<file path="config.mk">
export PLATFORM = ihp-sg13g2
export DESIGN_NAME = vga_buffer_scanout
export DESIGN_NICKNAME = d
export VERILOG_FILES = /design/src/rtl/vga_buffer_scanout.sv
export SDC_FILE = /design/constraint.sdc
export NUM_CORES = 1
export LEC_CHECK = 0
export BUFFER_PORTS_ARGS = -buffer_cell sg13g2_buf_2
export CORE_AREA = 25 25 154 157
export DETAILED_ROUTE_END_ITERATION = 8
export DIE_AREA = 0 0 179 182
export PLACE_DENSITY_LB_ADDON = 0.25
export SYNTH_ARGS = -nofsm -noshare
export SYNTH_HDL_FRONTEND = slang
export SYNTH_SLANG_ARGS = --single-unit
export TNS_END_PERCENT = 50
</file>
<file path="constraint.sdc">
create_clock -name clk_vga -period 2.4 [get_ports clk_vga]
set_clock_uncertainty 0.1 [all_clocks]
set_input_delay 0.48 -clock clk_vga [delete_from_list [all_inputs] [get_ports clk_vga]]
set_output_delay 0.48 -clock clk_vga [all_outputs]
set_load 0.1 [all_outputs]
</file>
<file path="src/rtl/vga_buffer_scanout.sv">
// 640x480@60 VGA scan-out of an 80x60 8-bit frame buffer, upscaled by SCALE and gated by frame_ready.
// Build option: define VGA_GRAYSCALE_EN to drive rd_data on red, green and blue (monochrome view).
module vga_buffer_scanout #(
  parameter int H_ACTIVE   = 640,
  parameter int H_FP       = 16,
  parameter int H_SYNC     = 96,
  parameter int H_BP       = 48,
  parameter int V_ACTIVE   = 480,
  parameter int V_FP       = 10,
  parameter int V_SYNC     = 2,
  parameter int V_BP       = 33,
  parameter int SRC_W      = 80,
  parameter int SRC_H      = 60,
  parameter int SCALE      = 8,
  parameter int ADDR_WIDTH = 13
) (
  input  logic                  clk_vga,
  input  logic                  rst,
  input  logic                  frame_ready,
  output logic                  rd_en_vga,
  output logic [ADDR_WIDTH-1:0] rd_addr,
  input  logic [7:0]            rd_data,
  output logic                  hsync,
  output logic                  vsync,
  output logic                  blank_n,
  output logic [7:0]            red,
  output logic [7:0]            green,
  output logic [7:0]            blue,
  output logic                  frame_start
);

  localparam int H_TOTAL = H_ACTIVE + H_FP + H_SYNC + H_BP;
  localparam int V_TOTAL = V_ACTIVE + V_FP + V_SYNC + V_BP;
  localparam int HW      = $clog2(H_TOTAL);
  localparam int VW      = $clog2(V_TOTAL);
  localparam int SW      = (SCALE > 1) ? $clog2(SCALE) : 1;
  localparam int CW      = (SRC_W > 1) ? $clog2(SRC_W) : 1;

  if (H_ACTIVE != SRC_W * SCALE || V_ACTIVE != SRC_H * SCALE ||
      SRC_W * SRC_H > 2 ** ADDR_WIDTH) begin : g_bad_cfg
    $error("vga_buffer_scanout: inconsistent geometry parameters");
  end

  typedef enum logic [1:0] {WAIT_READY, ARMED, SCAN} state_t;

  state_t                state, state_nxt;
  logic [HW-1:0]         hcnt, h_nxt;
  logic [VW-1:0]         vcnt, v_nxt;
  logic                  h_last, v_last, frame_end, visible;
  logic                  rdy_meta, rdy_s;
  logic [SW-1:0]         px_sub, ln_sub;
  logic [CW-1:0]         col;
  logic [ADDR_WIDTH-1:0] line_base, addr_hold;
  logic                  hs1, vs1, vis1, en1;
  logic [7:0]            pix_r, pix_g, pix_b;

  assign h_last    = (hcnt == HW'(H_TOTAL - 1));
  assign v_last    = (vcnt == VW'(V_TOTAL - 1));
  assign frame_end = h_last && v_last;
  assign h_nxt     = h_last ? '0 : hcnt + 1'b1;
  assign v_nxt     = h_last ? (v_last ? '0 : vcnt + 1'b1) : vcnt;
  assign visible   = (hcnt < HW'(H_ACTIVE)) && (vcnt < VW'(V_ACTIVE));

  // NOTE: sequential state is updated with <= so every flop samples pre-edge values.
  always_ff @(posedge clk_vga or posedge rst) begin
    if (rst) begin
      hcnt     <= '0;
      vcnt     <= '0;
      rdy_meta <= 1'b0;
      rdy_s    <= 1'b0;
      state    <= WAIT_READY;
    end else begin
      hcnt     <= h_nxt;
      vcnt     <= v_nxt;
      rdy_meta <= frame_ready;
      rdy_s    <= rdy_meta;
      state    <= state_nxt;
    end
  end

  // Transitions fire on the edge that enters hcnt=0,vcnt=0, so SCAN owns the whole frame.
  // NOTE: defaulting state_nxt first keeps this block free of inferred latches.
  always_comb begin
    state_nxt = state;
    case (state)
      WAIT_READY: if (rdy_s) state_nxt = ARMED;
      ARMED:      if (frame_end) state_nxt = SCAN;
      SCAN:       if (frame_end && !rdy_s) state_nxt = WAIT_READY;
      default:    state_nxt = WAIT_READY;
    endcase
  end

  // Column and line-base trackers step towards the position the counters move to next.
  always_ff @(posedge clk_vga or posedge rst) begin
    if (rst) begin
      px_sub    <= '0;
      col       <= '0;
      ln_sub    <= '0;
      line_base <= '0;
    end else begin
      if (h_nxt == '0) begin
        px_sub <= '0;
        col    <= '0;
      end else if (h_nxt < HW'(H_ACTIVE)) begin
        if (px_sub == SW'(SCALE - 1)) begin
          px_sub <= '0;
          col    <= col + 1'b1;
        end else begin
          px_sub <= px_sub + 1'b1;
        end
      end
      if (frame_end) begin
        ln_sub    <= '0;
        line_base <= '0;
      end else if (h_last && (v_nxt < VW'(V_ACTIVE))) begin
        if (ln_sub == SW'(SCALE - 1)) begin
          ln_sub    <= '0;
          line_base <= line_base + ADDR_WIDTH'(SRC_W);
        end else begin
          ln_sub <= ln_sub + 1'b1;
        end
      end
    end
  end

  assign rd_en_vga = (state == SCAN) && visible;
  assign rd_addr   = rd_en_vga ? line_base + ADDR_WIDTH'(col) : addr_hold;

  // Counters already rest at 0,0 during reset; the pulse is held off until release.
  assign frame_start = !rst && (hcnt == '0) && (vcnt == '0);

`ifdef VGA_GRAYSCALE_EN
  assign pix_r = rd_data;
  assign pix_g = rd_data;
  assign pix_b = rd_data;
`else
  assign pix_r = {rd_data[7:3], rd_data[7:5]};
  assign pix_g = {rd_data[2:0], rd_data[2:0], rd_data[2:1]};
  assign pix_b = 8'h00;
`endif

  // Sync/blank ride two stages so they line up with RGB built from the RAM's registered output.
  always_ff @(posedge clk_vga or posedge rst) begin
    if (rst) begin
      addr_hold <= '0;
      hs1       <= 1'b1;
      vs1       <= 1'b1;
      vis1      <= 1'b0;
      en1       <= 1'b0;
      hsync     <= 1'b1;
      vsync     <= 1'b1;
      blank_n   <= 1'b0;
      red       <= 8'h00;
      green     <= 8'h00;
      blue      <= 8'h00;
    end else begin
      addr_hold <= rd_addr;
      hs1       <= !((hcnt >= HW'(H_ACTIVE + H_FP)) && (hcnt < HW'(H_ACTIVE + H_FP + H_SYNC)));
      vs1       <= !((vcnt >= VW'(V_ACTIVE + V_FP)) && (vcnt < VW'(V_ACTIVE + V_FP + V_SYNC)));
      vis1      <= visible;
      en1       <= rd_en_vga;
      hsync     <= hs1;
      vsync     <= vs1;
      blank_n   <= vis1;
      red       <= en1 ? pix_r : 8'h00;
      green     <= en1 ? pix_g : 8'h00;
      blue      <= en1 ? pix_b : 8'h00;
    end
  end

endmodule

</file>
<file path="ihp-sg13g2_excerpts/config.mk">
# Some lines of ihp-sg13g2/config.mk
# The design's config.mk overrides what is set with ?=.
export DONT_USE_CELLS += \
sg13g2_lgcp_1 \
sg13g2_sighold \
sg13g2_slgcp_1 \
sg13g2_dfrbp_2
export MIN_ROUTING_LAYER    ?= Metal2
export MAX_ROUTING_LAYER    ?= Metal5
</file>
<file path="ihp-sg13g2_excerpts/tech.lef">
# Some lines of ihp-sg13g2/lef/sg13g2_tech.lef
LAYER Metal2
  TYPE ROUTING ;
  DIRECTION VERTICAL ;
  PITCH 0.48 ;
  WIDTH 0.20 ;
END Metal2
LAYER Metal3
  TYPE ROUTING ;
  DIRECTION HORIZONTAL ;
  PITCH 0.42 ;
  WIDTH 0.20 ;
END Metal3
LAYER Metal4
  TYPE ROUTING ;
  DIRECTION VERTICAL ;
  PITCH 0.48 ;
  WIDTH 0.20 ;
END Metal4
LAYER Metal5
  TYPE ROUTING ;
  DIRECTION HORIZONTAL ;
  PITCH 0.42 ;
  WIDTH 0.20 ;
END Metal5
# Some lines of ihp-sg13g2/lef/sg13g2_stdcell.lef
SITE CoreSite
  CLASS CORE ;
  SIZE 0.48 BY 3.78 ;
END CoreSite
</file>
<file path="ihp-sg13g2_excerpts/setRC.tcl">
# Some lines of ihp-sg13g2/setRC.tcl
# kohm/um and pF/um, for estimates until the routed wires are extracted.
set_layer_rc -layer Metal2 -resistance 2.53519E-03 -capacitance 1.69121E-04
set_layer_rc -layer Metal3 -resistance 1.54329E-03 -capacitance 1.82832E-04
set_layer_rc -layer Metal4 -resistance 6.31424E-04 -capacitance 1.66454E-04
set_layer_rc -layer Metal5 -resistance 6.84051E-04 -capacitance 8.57431E-05
set_wire_rc -signal -resistance 2.07259E-03 -capacitance 1.73072E-04
set_wire_rc -clock -resistance 2.48603E-03 -capacitance 1.44812E-04
</file>
<file path="ihp-sg13g2_excerpts/cells.lib">
/* An excerpt, not the whole library; the values are those that the flow read. Cells: for some kinds
   of gate, the type with the most instances after synthesis of the first run. It also covers part
   of the worst setup path after synthesis of the first run. Delay tables are given for some arcs of
   that path, cut to the rows and columns near its slews and loads. Other cells, attributes and
   tables are omitted. */
/* ihp-sg13g2/lib/sg13g2_stdcell_typ_1p20V_25C.lib */
library (sg13g2_stdcell_typ_1p20V_25C) {
  delay_model : table_lookup;
  capacitive_load_unit (1,pf);
  leakage_power_unit : "1pW";
  time_unit : "1ns";
  voltage_unit : "1V";
  nom_temperature : 25;
  nom_voltage : 1.2;
  operating_conditions (sg13g2_stdcell_typ_1p20V_25C) {
    process : 1;
    temperature : 25;
    voltage : 1.2;
  }
  lu_table_template (TIMING_DELAY_7x7ds1) {
    variable_1 : input_net_transition;
    variable_2 : total_output_net_capacitance;
  }
  cell (sg13g2_buf_1) {
    area : 7.2576;
    cell_leakage_power : 110.317;
    pin (X) {
      direction : "output";
      function : "A";
      max_capacitance : 0.3;
    }
    pin (A) {
      direction : "input";
      capacitance : 0.00226339;
    }
  }
  cell (sg13g2_dfrbpq_1) {
    area : 48.9888;
    cell_leakage_power : 510.516;
    pin (Q) {
      direction : "output";
      function : "IQ";
      max_capacitance : 0.3;
    }
    pin (CLK) {
      direction : "input";
      capacitance : 0.00276968;
    }
    pin (D) {
      direction : "input";
      capacitance : 0.00141962;
    }
    pin (RESET_B) {
      direction : "input";
      capacitance : 0.00508666;
    }
    ff (IQ,IQN) {
      clear : "RESET_B'";
      clocked_on : "CLK";
      next_state : "D";
    }
  }
  cell (sg13g2_inv_1) {
    area : 5.4432;
    cell_leakage_power : 63.0032;
    pin (Y) {
      direction : "output";
      function : "!(A)";
      max_capacitance : 0.3;
    }
    pin (A) {
      direction : "input";
      capacitance : 0.00286745;
    }
  }
  cell (sg13g2_nand2_1) {
    area : 7.2576;
    cell_leakage_power : 81.2456;
    pin (Y) {
      direction : "output";
      function : "!(A*B)";
      max_capacitance : 0.3;
    }
    pin (A) {
      direction : "input";
      capacitance : 0.00288593;
    }
    pin (B) {
      direction : "input";
      capacitance : 0.00297812;
    }
  }
  cell (sg13g2_nand4_1) {
    area : 10.8864;
    pin (Y) {
      direction : "output";
      function : "!(A*B*C*D)";
      max_capacitance : 0.3;
      timing () {
        related_pin : "C";
        timing_sense : negative_unate;
        timing_type : combinational;
        cell_fall (TIMING_DELAY_7x7ds1) {
          index_1 ("0.0966, 0.174");
          index_2 ("0.001, 0.0234");
          values ( \
            "0.10484, 0.287102", \
            "0.122763, 0.31317" \
          );
        }
      }
    }
    pin (A) {
      direction : "input";
      capacitance : 0.00287103;
    }
    pin (B) {
      direction : "input";
      capacitance : 0.00301034;
    }
    pin (C) {
      direction : "input";
      capacitance : 0.00302907;
    }
    pin (D) {
      direction : "input";
      capacitance : 0.00299934;
    }
  }
  cell (sg13g2_nor4_1) {
    area : 10.8864;
    pin (Y) {
      direction : "output";
      function : "!(A+B+C+D)";
      max_capacitance : 0.3;
      timing () {
        related_pin : "D";
        timing_sense : negative_unate;
        timing_type : combinational;
        cell_rise (TIMING_DELAY_7x7ds1) {
          index_1 ("0.0186, 0.0966");
          index_2 ("0.001, 0.0234, 0.039, 0.0648, 0.108");
          values ( \
            "0.0712824, 0.340684, 0.524092, 0.827121, 1.33399", \
            "0.0957404, 0.36616, 0.550425, 0.854404, 1.36177" \
          );
        }
      }
    }
    pin (A) {
      direction : "input";
      capacitance : 0.00298675;
    }
    pin (B) {
      direction : "input";
      capacitance : 0.003003;
    }
    pin (C) {
      direction : "input";
      capacitance : 0.00297233;
    }
    pin (D) {
      direction : "input";
      capacitance : 0.00283259;
    }
  }
  cell (sg13g2_o21ai_1) {
    area : 9.072;
    cell_leakage_power : 126.64;
    pin (Y) {
      direction : "output";
      function : "!((A1+A2)*B1)";
      max_capacitance : 0.3;
    }
    pin (A1) {
      direction : "input";
      capacitance : 0.00337155;
    }
    pin (A2) {
      direction : "input";
      capacitance : 0.0033406;
    }
    pin (B1) {
      direction : "input";
      capacitance : 0.00320963;
    }
  }
}
</file>
# The excerpt's cells in the synthesized netlist of the first run
# lib_cell n area_um2
set synth_cell_usage {}
lappend synth_cell_usage {dfrbpq_1 74 3625.2}
lappend synth_cell_usage {o21ai_1 47 426.4}
lappend synth_cell_usage {nand2_1 30 217.7}
lappend synth_cell_usage {inv_1 26 141.5}
lappend synth_cell_usage {buf_1 22 159.7}
lappend synth_cell_usage {nand4_1 17 185.1}
lappend synth_cell_usage {nor4_1 5 54.4}
lappend synth_cell_usage {{types not in the excerpt (28)} 187 2200.8}
lappend synth_cell_usage {total 408 7010.8}

# Slew, load and delay along the worst setup path after synthesis of the first run
# OpenSTA, ideal clock, no wires.
dict set report synth_path_start {
  kind {input to output}
  input_arrival_ns 0.4800
}
# lib_cell arc edges in_slew_ns fanout load_cap_pF arc_delay_ns out_arrival_ns
set synth_arcs {}
lappend synth_arcs {nor4_1 D->Y fall->rise 0.0000 1 0.0031 0.0912 0.5712}
lappend synth_arcs {nand4_1 C->Y rise->fall 0.1188 1 0.0027 0.1243 0.6955}
lappend synth_arcs {nor4_1 D->Y fall->rise 0.0867 1 0.1000 1.2643 1.9598}
dict set report synth_capture {
  arrival_time_ns 1.9598
  required_time_ns 1.8200
  slack_ns -0.1398
}

==> results by group, run 1 <==
Timing
  • Tcrit/Tclk final: 92.05%
  • Highest Clock Rate: 0.4527 GHz
  • Rel. slew slack: 86.28%
  • Count of final setup violators: 0
  • Slew Viols, Final: 0
  • Worst-Margin Slew: between 300 and 400 ps
  • Hold WS: 93.40 ps
  • Clock period minus worst slack: 2209 ps
  • Max-fanout violation count: 1
  • RSZ-0062 raised after global routing: no
  • Hold Fails Final Rpt: 0

Synthesis
  • Top cell type's share of synthesized area: roughly half
  • Post-synthesis cell type count: 35
  • Yosys warnings: 1
  • Syn Inst Count: approximately 410
  • Primary FF master, synth: dfrbpq_1
  • Synth area leader: dfrbpq_1
  • Top post-synthesis cells by count: 74 x dfrbpq_1, 47 x o21ai_1, 30 x nand2_1
  • Post-synthesis sequential area ratio: about half
  • FF+latch count, synth: 74
  • Mapped Avg Cell Area: 17.18 sq um
  • Syn Std Cell Area: around 7000 sq um
  • Top-count cell post-synth: dfrbpq_1
  • Ranking of synthesized cells by area: dfrbpq_1 52%, o21ai_1 6.1%, xnor2_1 3.3%

Clock network
  • Post-CTS setup buffers: 0
  • Root Driver: buf_4
  • Clock tree from TritonCTS: done
  • Clock transition at path regs: approximately 30 ps
  • Clock sinks: 74
  • Total CTS buffers: 17
  • Worst-Skew Late Latency: 330 ps
  • Hold_buf cts: 0
  • Clock Path Buffers: 2
  • Total number of H-tree levels: 4

Routing
  • DR WL Metal4: 87 microns
  • Vias: 3070
  • Antenna Nets Post-Route: 0
  • Drt initial violations: about 140
  • First-pass DRT Iterations: 4
  • Per-cell routed wire length: 25.39 microns
  • Drt drc: 0
  • Metal3 wire len: 5518 microns
  • WL Metal2: approximately 6700 microns
  • DR vias/cell: around 6.4
  • WL final: 12260 microns

Global route
  • Grt ovf: 0
  • Vias in the first global route: about 3100
  • Initial antenna violation count: 0
  • Largest net degree at the start of global routing: 17
  • First-pass GRT wire length: 19580 microns
  • All-layer global routing usage: 5.211%

Cells and area
  • Share of cells above drive strength 1: between 10% and 20%
  • Syn-to-layout area delta: 12.11%
  • Fillers: between 900 and 1000
  • Antenna Cells: 0
  • Fin nets: 490

Power and ir drop
  • Cell area power density: 323.7 nW/um^2
  • Power Total: roughly 2.5 mW
  • VDD IR-drop max: approximately 3.1 mV
  • Leak pwr: 578.7 nW

Min path
  • Hold endpoint: hsync$_DFF_PP1_
  • Worst hold path stage count: 0
  • Hold Crit Class: reg2reg
  • Hold Startpoint: hs1$_DFF_PP1_

Setup path
  • R2R depth: 7
  • Startpoint types: flip-flop
  • RR Endpoint: ln_sub[1]$_DFFE_PP0P_
  • Worst path cell trace: nand4_1, buf_1, and3_1, nand2_2, inv_2, o21ai_1, a21oi_1, a21o_1, buf_2
  • Reg-to-reg slack, setup: between 600 and 700 ps
  • Reg-to-reg startpoint: vcnt[0]$_DFFE_PP0P_
  • Biggest cell delay along the critical path: 230 ps
  • Buffer and inverter count on the worst path: 3
  • WS Path Type: reg2out
  • CP max FO: 8
  • Top Family by Delay on Critical Path: buffers and inverters
  • Arr. time, crit path: ~1600 ps
  • Crit. End Element: primary output
  • Critical path's slowest cell: dfrbpq_1
  • Worst path required time: 1820 ps

Die
  • Core area: around 16000 sq um
  • Die Y: roughly 180 microns
  • Die width: around 180 microns
  • Starting density of the core: 42.56%
  • Io pins: 53
  • # Taps: 0
  • Cell Rows: 34
  • DIE AREA: 32580 sq um

Place
  • Routability cong.: approximately 0.56
  • Port bufs: 44
  • Detail Placement HPWL: slightly above 9000 microns

Run
  • Max capacitance violation total: 0

Outcome
  • Violated checks: fanout limit
  • Outcome: complete, but fails checks
-- placed cells by master, fill, tap and decap left out, drive strengths merged --
cell	netlist	final
nand3b	1	1
xnor2	16	16
nor4	8	8
a221oi	13	13
dfrbpq	74	74
or4	8	8
a22oi	2	2
a21oi	20	20
inv	27	33
nor2b	1	1
nor2	15	15
mux2	1	1
and2	13	13
nand2	32	32
nand2b	3	3
tielo	1	8
xor2	4	4
or3	12	12
buf	34	96
a21o	6	6
and4	7	7
nand3	23	23
nor3	13	13
and3	1	1
o21ai	47	47
nand4	17	17
or2	9	9
-- metal layers --
layer | track usage [%] | up-vias | share of wire (%)
Metal5 | 0 | - | 0
Metal4 | 0 | 0 | 0.71
Metal2 | 12.96 | 1403 | 54
Metal1 | - | 1640 | -
Metal3 | 8.317 | 27 | 45
-- flip-flops by register name, indices dropped and copies added (netlist names) --
signal / count
hs1: 1
en1: 1
col: 7
hsync: 1
vsync: 1
line_base: 9
blank_n: 1
state: 2
vs1: 1
green: 3
px_sub: 3
hcnt: 10
vcnt: 10
rdy_s: 1
ln_sub: 3
addr_hold: 13
red: 5
rdy_meta: 1
vis1: 1
-- where the power goes --
part / internal, mW / switching, mW
Clock: 0.509 / 0.338
Sequential: 1.65 / 0.000362
Combinational: 0.00725 / 0.0428
-- how the worst max path moves through the flow --
stage / cells past startpoint / endpoint / from / slack (ps)
finish: 9 / rd_addr[7] / vcnt[6]$_DFF_PP0_ / 190
global route: 9 / rd_addr[7] / vcnt[6]$_DFF_PP0_ / 20
CTS: 9 / rd_addr[2] / vcnt[6]$_DFF_PP0_ / 2
detailed placement: 9 / rd_addr[2] / vcnt[6]$_DFF_PP0_ / 350
global placement: 9 / rd_addr[1] / vcnt[6]$_DFF_PP0_ / 420
floorplan: 6 / rd_addr[10] / vcnt[6]$_DFF_PP0_ / -60
-- cells by family (layout without fill, tap and decap cells) --
kind of cell	count (synthesis)	count (layout)	synth area share (%)
compound gates	88	88	13.46
xor+xnor	20	20	4.141
buf+inv	61	129	7.039
flops	74	74	51.71
mux	1	1	0.2588
other cells	1	8	0.1035
simple gates	163	163	23.29
-- timing repair --
action	in CTS	in global routing
endpoints found under the hold margin	0	0
gates resized for setup	0	9
setup endpoints to repair	0	10
-- through the flow --
step	std cells	setup slack [ps]	area, sq um	util [%]	setup TNS, ps
after floorplan	415	-56.15	7073	-	-112.3
after global placement	460	419.4	7381	44.81	0
after detailed placement	460	350.5	7381	44.81	0
after CTS	483	1.821	7806	47.39	0
after global routing	483	18.01	7860	47.72	0
final	483	190.8	7860	47.72	0
-- area by class of cell --
type,instances,area [sq um],area share [%]
sequential,74,3625,46.12
multi-input combinational,272,2899,36.89
timing repair buffer,79,704.0,8.957
clock buffer,17,391.9,4.986
inverter,27,148.8,1.893
tie,8,58.06,0.7387
clock inverter,6,32.66,0.4155
Power figures use the tool's default switching activity.
==> run 2, diff against run 1 <==
- CTS_CLUSTER_SIZE: unset -> 8
- RECOVER_POWER: unset -> 100
==> run 2 against run 1 <==
The flow still finishes with violations (fanout limit). Cell area decreased by 1.4%. Register-to-register slack got worse by 140 ps. Total power is 0.11% lower. Global-route usage stayed put. Clock power is essentially flat. Core utilization is 0.67 points lower. Combinational power barely moved. Sequential cell count did not move. Worst hold slack about the same. Cell count stayed put. Largest cell class unchanged.
==> results by group, run 2 (synthesis results as in run 1) <==
Cells and area
  • Fin nets: 490
  • Most common cell after layout, fill and taps aside: dfrbpq_1
  • Syn-to-layout area delta: 10.53%
  • Max reg flops: 13
  • Most frequent cells in the layout: 74 x dfrbpq_1, 56 x buf_1, 47 x o21ai_1
  • Antenna Cells: 0
  • Share of cells above drive strength 1: 10.14%
  • Top reg by flops: addr_hold
  • Top Registers: addr_hold x13, hcnt x10, vcnt x10

Global route
  • All-layer global routing usage: 5.211%
  • Grt ovf: 0
  • Vias in the first global route: roughly 3100
  • Largest net degree at the start of global routing: 17
  • Initial antenna violation count: 0
  • First-pass GRT wire length: 19580 microns

Outcome
  • Violated checks: fanout limit
  • Outcome: complete, but fails checks

Clock network
  • Hold_buf cts: 0
  • Clock Path Buffers: 2
  • Clock transition at path regs: 30 ps
  • Worst-Skew Late Latency: 330 ps
  • Total CTS buffers: 17
  • Root Driver: buf_4
  • Clock sinks: between 70 and 80
  • Post-CTS sizing: 0
  • Clock tree from TritonCTS: done
  • Total number of H-tree levels: 4
  • Post-CTS setup buffers: 0

Timing
  • Max-fanout violation count: 1
  • Fin Setup TNS: 0 ps
  • Count of final setup violators: 0
  • Clock period minus worst slack: 2203 ps
  • Hold Fails Final Rpt: 0
  • Highest Clock Rate: 0.4540 GHz
  • Hold WS: 93.36 ps
  • Rel. slew slack: 81.44%
  • RSZ-0062 raised after global routing: no
  • Worst-Margin Slew: 465.3 ps
  • Slew Viols, Final: 0
  • Tcrit/Tclk final: 91.77%

Setup path
  • Startpoint types: flip-flop
  • Crit path from: vcnt[5]$_DFF_PP0_
  • CP max FO: 7
  • Arr. time, crit path: 1620 ps
  • Worst path required time: 1820 ps
  • Reg-to-reg startpoint: vcnt[5]$_DFF_PP0_
  • WS Path Type: reg2out
  • Crit. End Element: primary output

Power and ir drop
  • VDD IR-drop max: 3.352 mV
  • Leak pwr: 578.8 nW
  • Cell area power density: 328.0 nW/um^2

Die
  • Starting density of the core: 42.56%
  • Cell Rows: 34
  • DIE AREA: 32580 sq um
  • Die Y: roughly 180 microns
  • # Taps: 0
  • Die width: 179 microns
  • Io pins: 53
  • Core area: roughly 16000 sq um

Min path
  • Hold Crit Class: reg2reg
  • Hold Startpoint: hs1$_DFF_PP1_

Place
  • Port bufs: 44
  • Detail Placement HPWL: roughly 9100 microns
  • Routability cong.: 0.5565

Routing
  • Drt initial violations: between 100 and 150
  • First-pass DRT Iterations: 4
  • DR vias/cell: 6.319
  • Vias: roughly 3000
  • Per-cell routed wire length: roughly 25 microns
  • Drt drc: 0
  • WL final: roughly 12000 microns
  • Antenna Nets Post-Route: 0

Run
  • Max capacitance violation total: 0
==> run 2: cell types whose count changed in the layout (fill, tap and decap cells not counted), moves of 5 or more <==
cell | before | now
buf_2 | 41 | 19
a21oi_2 | 9 | 4
a21oi_1 | 11 | 16
buf_1 | 34 | 56
==> run 2: worst paths after layout <==
kind	slack, ps	cells past startpoint	end
max	200	4	frame_start
min	90	0	hsync$_DFF_PP1_
max reg2reg	550	6	ln_sub[1]$_DFFE_PP0P_
min reg2reg	90	0	hsync$_DFF_PP1_
max in group asynchronous	1210	4	vcnt[8]$_DFF_PP0_
min in group asynchronous	430	2	vcnt[0]$_DFFE_PP0P_
==> run 2: area by class of cell <==
| cell class | count | area, sq um |
|---|---|---|
| fill | 984 | 8722 |
| inverter | 27 | 148.8 |
| tie | 8 | 58.06 |
| clock inverter | 6 | 32.66 |
| multi-input combinational | 272 | 2829 |
| sequential | 74 | 3625 |
| clock buffer | 17 | 391.9 |
| timing repair buffer | 79 | 664.1 |
==> run 2: metal layers <==
| layer | routed length [microns] | up-vias | GRT usage, % | part of all wire [%] |
|---|---|---|---|---|
| Metal3 | 5510 | 33 | 8.317 | 45 |
| Metal4 | 180 | 0 | 0 | 1.5 |
| Metal5 | 0 | - | 0 | 0 |
| Metal1 | - | 1636 | - | - |
| Metal2 | 6513 | 1383 | 12.96 | 53 |
==> run 2: stage by stage <==
| stage | area (sq um) | cells | total power [mW] | utilization, % | setup WS [ps] |
|---|---|---|---|---|---|
| floorplan | 7073 | 415 | 1.705 | - | -56.15 |
| global placement | 7381 | 460 | 1.713 | 44.81 | 419.4 |
| detailed placement | 7381 | 460 | 1.714 | 44.81 | 350.5 |
| CTS | 7806 | 483 | 2.567 | 47.39 | 1.821 |
| global route | 7749 | 483 | 2.621 | 47.05 | 26.72 |
| finish | 7749 | 483 | 2.542 | 47.05 | 197.4 |
==> run 2: power by group <==
part | internal [mW] | switching (mW)
registers | 1.65 | 0.000362
logic | 0.00709 | 0.0428
clock network | 0.509 | 0.335
==> run 2: critical path, stage by stage (launching register included) <==
cell,delay [ps]
dfrbpq_1,230
nor4_1,350
nand4_1,190
nor4_2,140
buf_1,380
==> run 3, diff against run 2 <==
- CELL_PAD_IN_SITES_DETAIL_PLACEMENT: unset -> 1
- CELL_PAD_IN_SITES_GLOBAL_PLACEMENT: unset -> 2
- CORE_AREA: 25 25 154 157 -> 25 25 161 164
- DIE_AREA: 0 0 179 182 -> 0 0 186 189
==> run 3 against run 2 <==
The flow still finishes with violations (fanout limit). Register-to-register slack lost 190 ps. Sequential cell count is the same. Largest power group unchanged. First-iteration DRC count rose by 30%. Count of clock-buffer cells in the layout stayed put. Worst setup slack worse by 49 ps. Wire length is 8.1% higher. Total power up 0.26%. Global-route usage hardly changed. Cell count grew 0.62%. Core utilization decreased by 4.8 points.
==> results by group, run 3 (synthesis results as in run 1) <==
Outcome
  • Outcome: complete, but fails checks
  • Violated checks: fanout limit

Routing
  • WL final: 13200 microns
  • Per-cell routed wire length: 27.16 microns
  • Drt initial violations: about 170
  • Metal3 wire len: 6008 microns
  • DR vias/cell: 6.461
  • First-pass DRT Iterations: 4
  • Drt drc: 0
  • WL Metal2: 7126 microns
  • Antenna Nets Post-Route: 0
  • Vias: 3140
  • DR WL Metal4: 64 microns

Place
  • Routability cong.: 0.5255
  • Port bufs: 44
  • Detail Placement HPWL: 10050 microns

Die
  • DIE AREA: 35150 sq um
  • Die width: between 150 and 200 microns
  • # Taps: 0
  • Cell Rows: 36
  • Core area: about 18000 sq um
  • Starting density of the core: 38.06%
  • Io pins: 53
  • Die Y: 189 microns

Global route
  • Grt ovf: 0
  • First-pass GRT wire length: around 21000 microns
  • Vias in the first global route: between 3000 and 4000
  • Largest net degree at the start of global routing: 17
  • All-layer global routing usage: under 10%
  • Initial antenna violation count: 0

Power and ir drop
  • Leak pwr: around 660 nW
  • Cell area power density: 327.3 nW/um^2
  • Power share of the combinational group: under 10%
  • Power Total: approximately 2.5 mW
  • Proportion of power drawn by flip-flops and latches: 64.6%
  • VDD IR-drop max: 5.046 mV
  • Clock power frac: 33.4%
  • Pint: 2.163 mW
  • Sw frac: 15.10%
  • Sw Pwr: 0.3847 mW

Run
  • Max capacitance violation total: 0

Clock network
  • Total CTS buffers: 17
  • Post-CTS setup buffers: 0
  • Root Driver: buf_4
  • Clock Path Buffers: 2
  • Total number of H-tree levels: 4
  • Clock transition at path regs: about 30 ps
  • Clock tree from TritonCTS: done
  • Worst-Skew Late Latency: 330 ps
  • Clock sinks: 74

Setup path
  • WS Path Type: reg2out
  • CP max FO: 7
  • Worst path cell trace: o21ai_1, and3_1, nand2_1, buf_1, buf_1, o21ai_1, buf_2
  • Crit. End Element: primary output
  • Worst path required time: 1820 ps
  • Critical path's slowest cell: buf_2
  • Crit path from: hcnt[7]$_DFF_PP0_
  • R2R depth: 6
  • Biggest cell delay along the critical path: around 260 ps
  • Reg-to-reg slack, setup: 360 ps
  • RR Endpoint: ln_sub[1]$_DFFE_PP0P_
  • Arr. time, crit path: 1670 ps
  • Startpoint types: flip-flop
  • Top Family by Delay on Critical Path: buffers and inverters
  • Buffer and inverter count on the worst path: 3
  • Reg-to-reg startpoint: hcnt[0]$_DFF_PP0_
  • Crit. path cell count: 7
  • Crit path to: rd_addr[4]

Timing
  • Max-fanout violation count: 1
  • RSZ-0062 raised after global routing: no
  • Count of final setup violators: 0
  • Tcrit/Tclk final: 93.81%
  • Clock period minus worst slack: 2251 ps
  • Hold Fails Final Rpt: 0
  • Rel. slew slack: 78.54%
  • Slew Viols, Final: 0
  • Worst-Margin Slew: 538.1 ps
  • Highest Clock Rate: about 0.44 GHz

Cells and area
  • Most frequent cells in the layout: 74 x dfrbpq_1, 59 x buf_1, 47 x o21ai_1
  • Final Util: 42.27%
  • Share of cells above drive strength 1: 9.877%
  • Fillers: about 1300
  • Max reg flops: 13
  • Fin nets: 493
  • Top reg by flops: addr_hold
  • Most common cell after layout, fill and taps aside: dfrbpq_1
  • Antenna Cells: 0
  • Syn-to-layout area delta: 11.05%
  • Top Registers: addr_hold x13, hcnt x10, vcnt x10

Min path
  • Hold Crit Class: reg2reg
-- run 3: repair_timing --
action / CTS / global route
gates resized for setup: 0 / 11
hold buffers: 0 / 0
endpoints found under the setup margin: 0 / 8
-- run 3: through the flow --
stage	instance area, sq um	std cells	hold slack, ps	setup WS, ps	setup TNS [ps]
after floorplan	7073	415	83.58	-56.15	-112.3
after global placement	7403	463	84.67	473.7	0
after detailed placement	7403	463	85.76	430.3	0
after CTS	7827	486	97.41	66.01	0
after global routing	7786	486	99.42	14.51	0
final	7786	486	95.34	148.5	0
-- run 3: cell type report --
class | count | area (sq um) | share of cell area, %
Tie cell | 8 | 58.06 | 0.7457
Inverter | 27 | 147.0 | 1.888
Timing Repair Buffer | 82 | 694.9 | 8.926
Multi-Input combinational cell | 272 | 2836 | 36.43
Sequential cell | 74 | 3625 | 46.56
Clock inverter | 6 | 32.66 | 0.4195
Clock buffer | 17 | 391.9 | 5.034
-- run 3: worst min-delay path by stage --
stage / from / endpoint / slack [ps] / cells after the start
after detailed placement: vs1$_DFF_PP1_ / vsync$_DFF_PP1_ / 90 / 0
final: vs1$_DFF_PP1_ / vsync$_DFF_PP1_ / 100 / 0
after global routing: vs1$_DFF_PP1_ / vsync$_DFF_PP1_ / 100 / 0
after floorplan: vis1$_DFF_PP0_ / blank_n$_DFF_PP0_ / 80 / 0
after global placement: hs1$_DFF_PP1_ / hsync$_DFF_PP1_ / 80 / 0
after CTS: vs1$_DFF_PP1_ / vsync$_DFF_PP1_ / 100 / 0
-- run 3: power groups by stage --
stage / logic [mW] / clock network [mW] / registers [mW]
final: 0.0499 / 0.852 / 1.65
after global routing: 0.0544 / 0.938 / 1.64
after CTS: 0.0504 / 0.880 / 1.65
after detailed placement: 0.0505 / 0 / 1.66
after global placement: 0.0496 / 0 / 1.66
after floorplan: 0.0380 / 0 / 1.67
-- run 3: routing by layer --
metal	global-route usage, %	share of wire (%)	vias up
Metal3	8.671	46	21
Metal2	12.59	54	1477
Metal1	-	-	1642
Metal4	0	0.48	0
Metal5	0	0	-
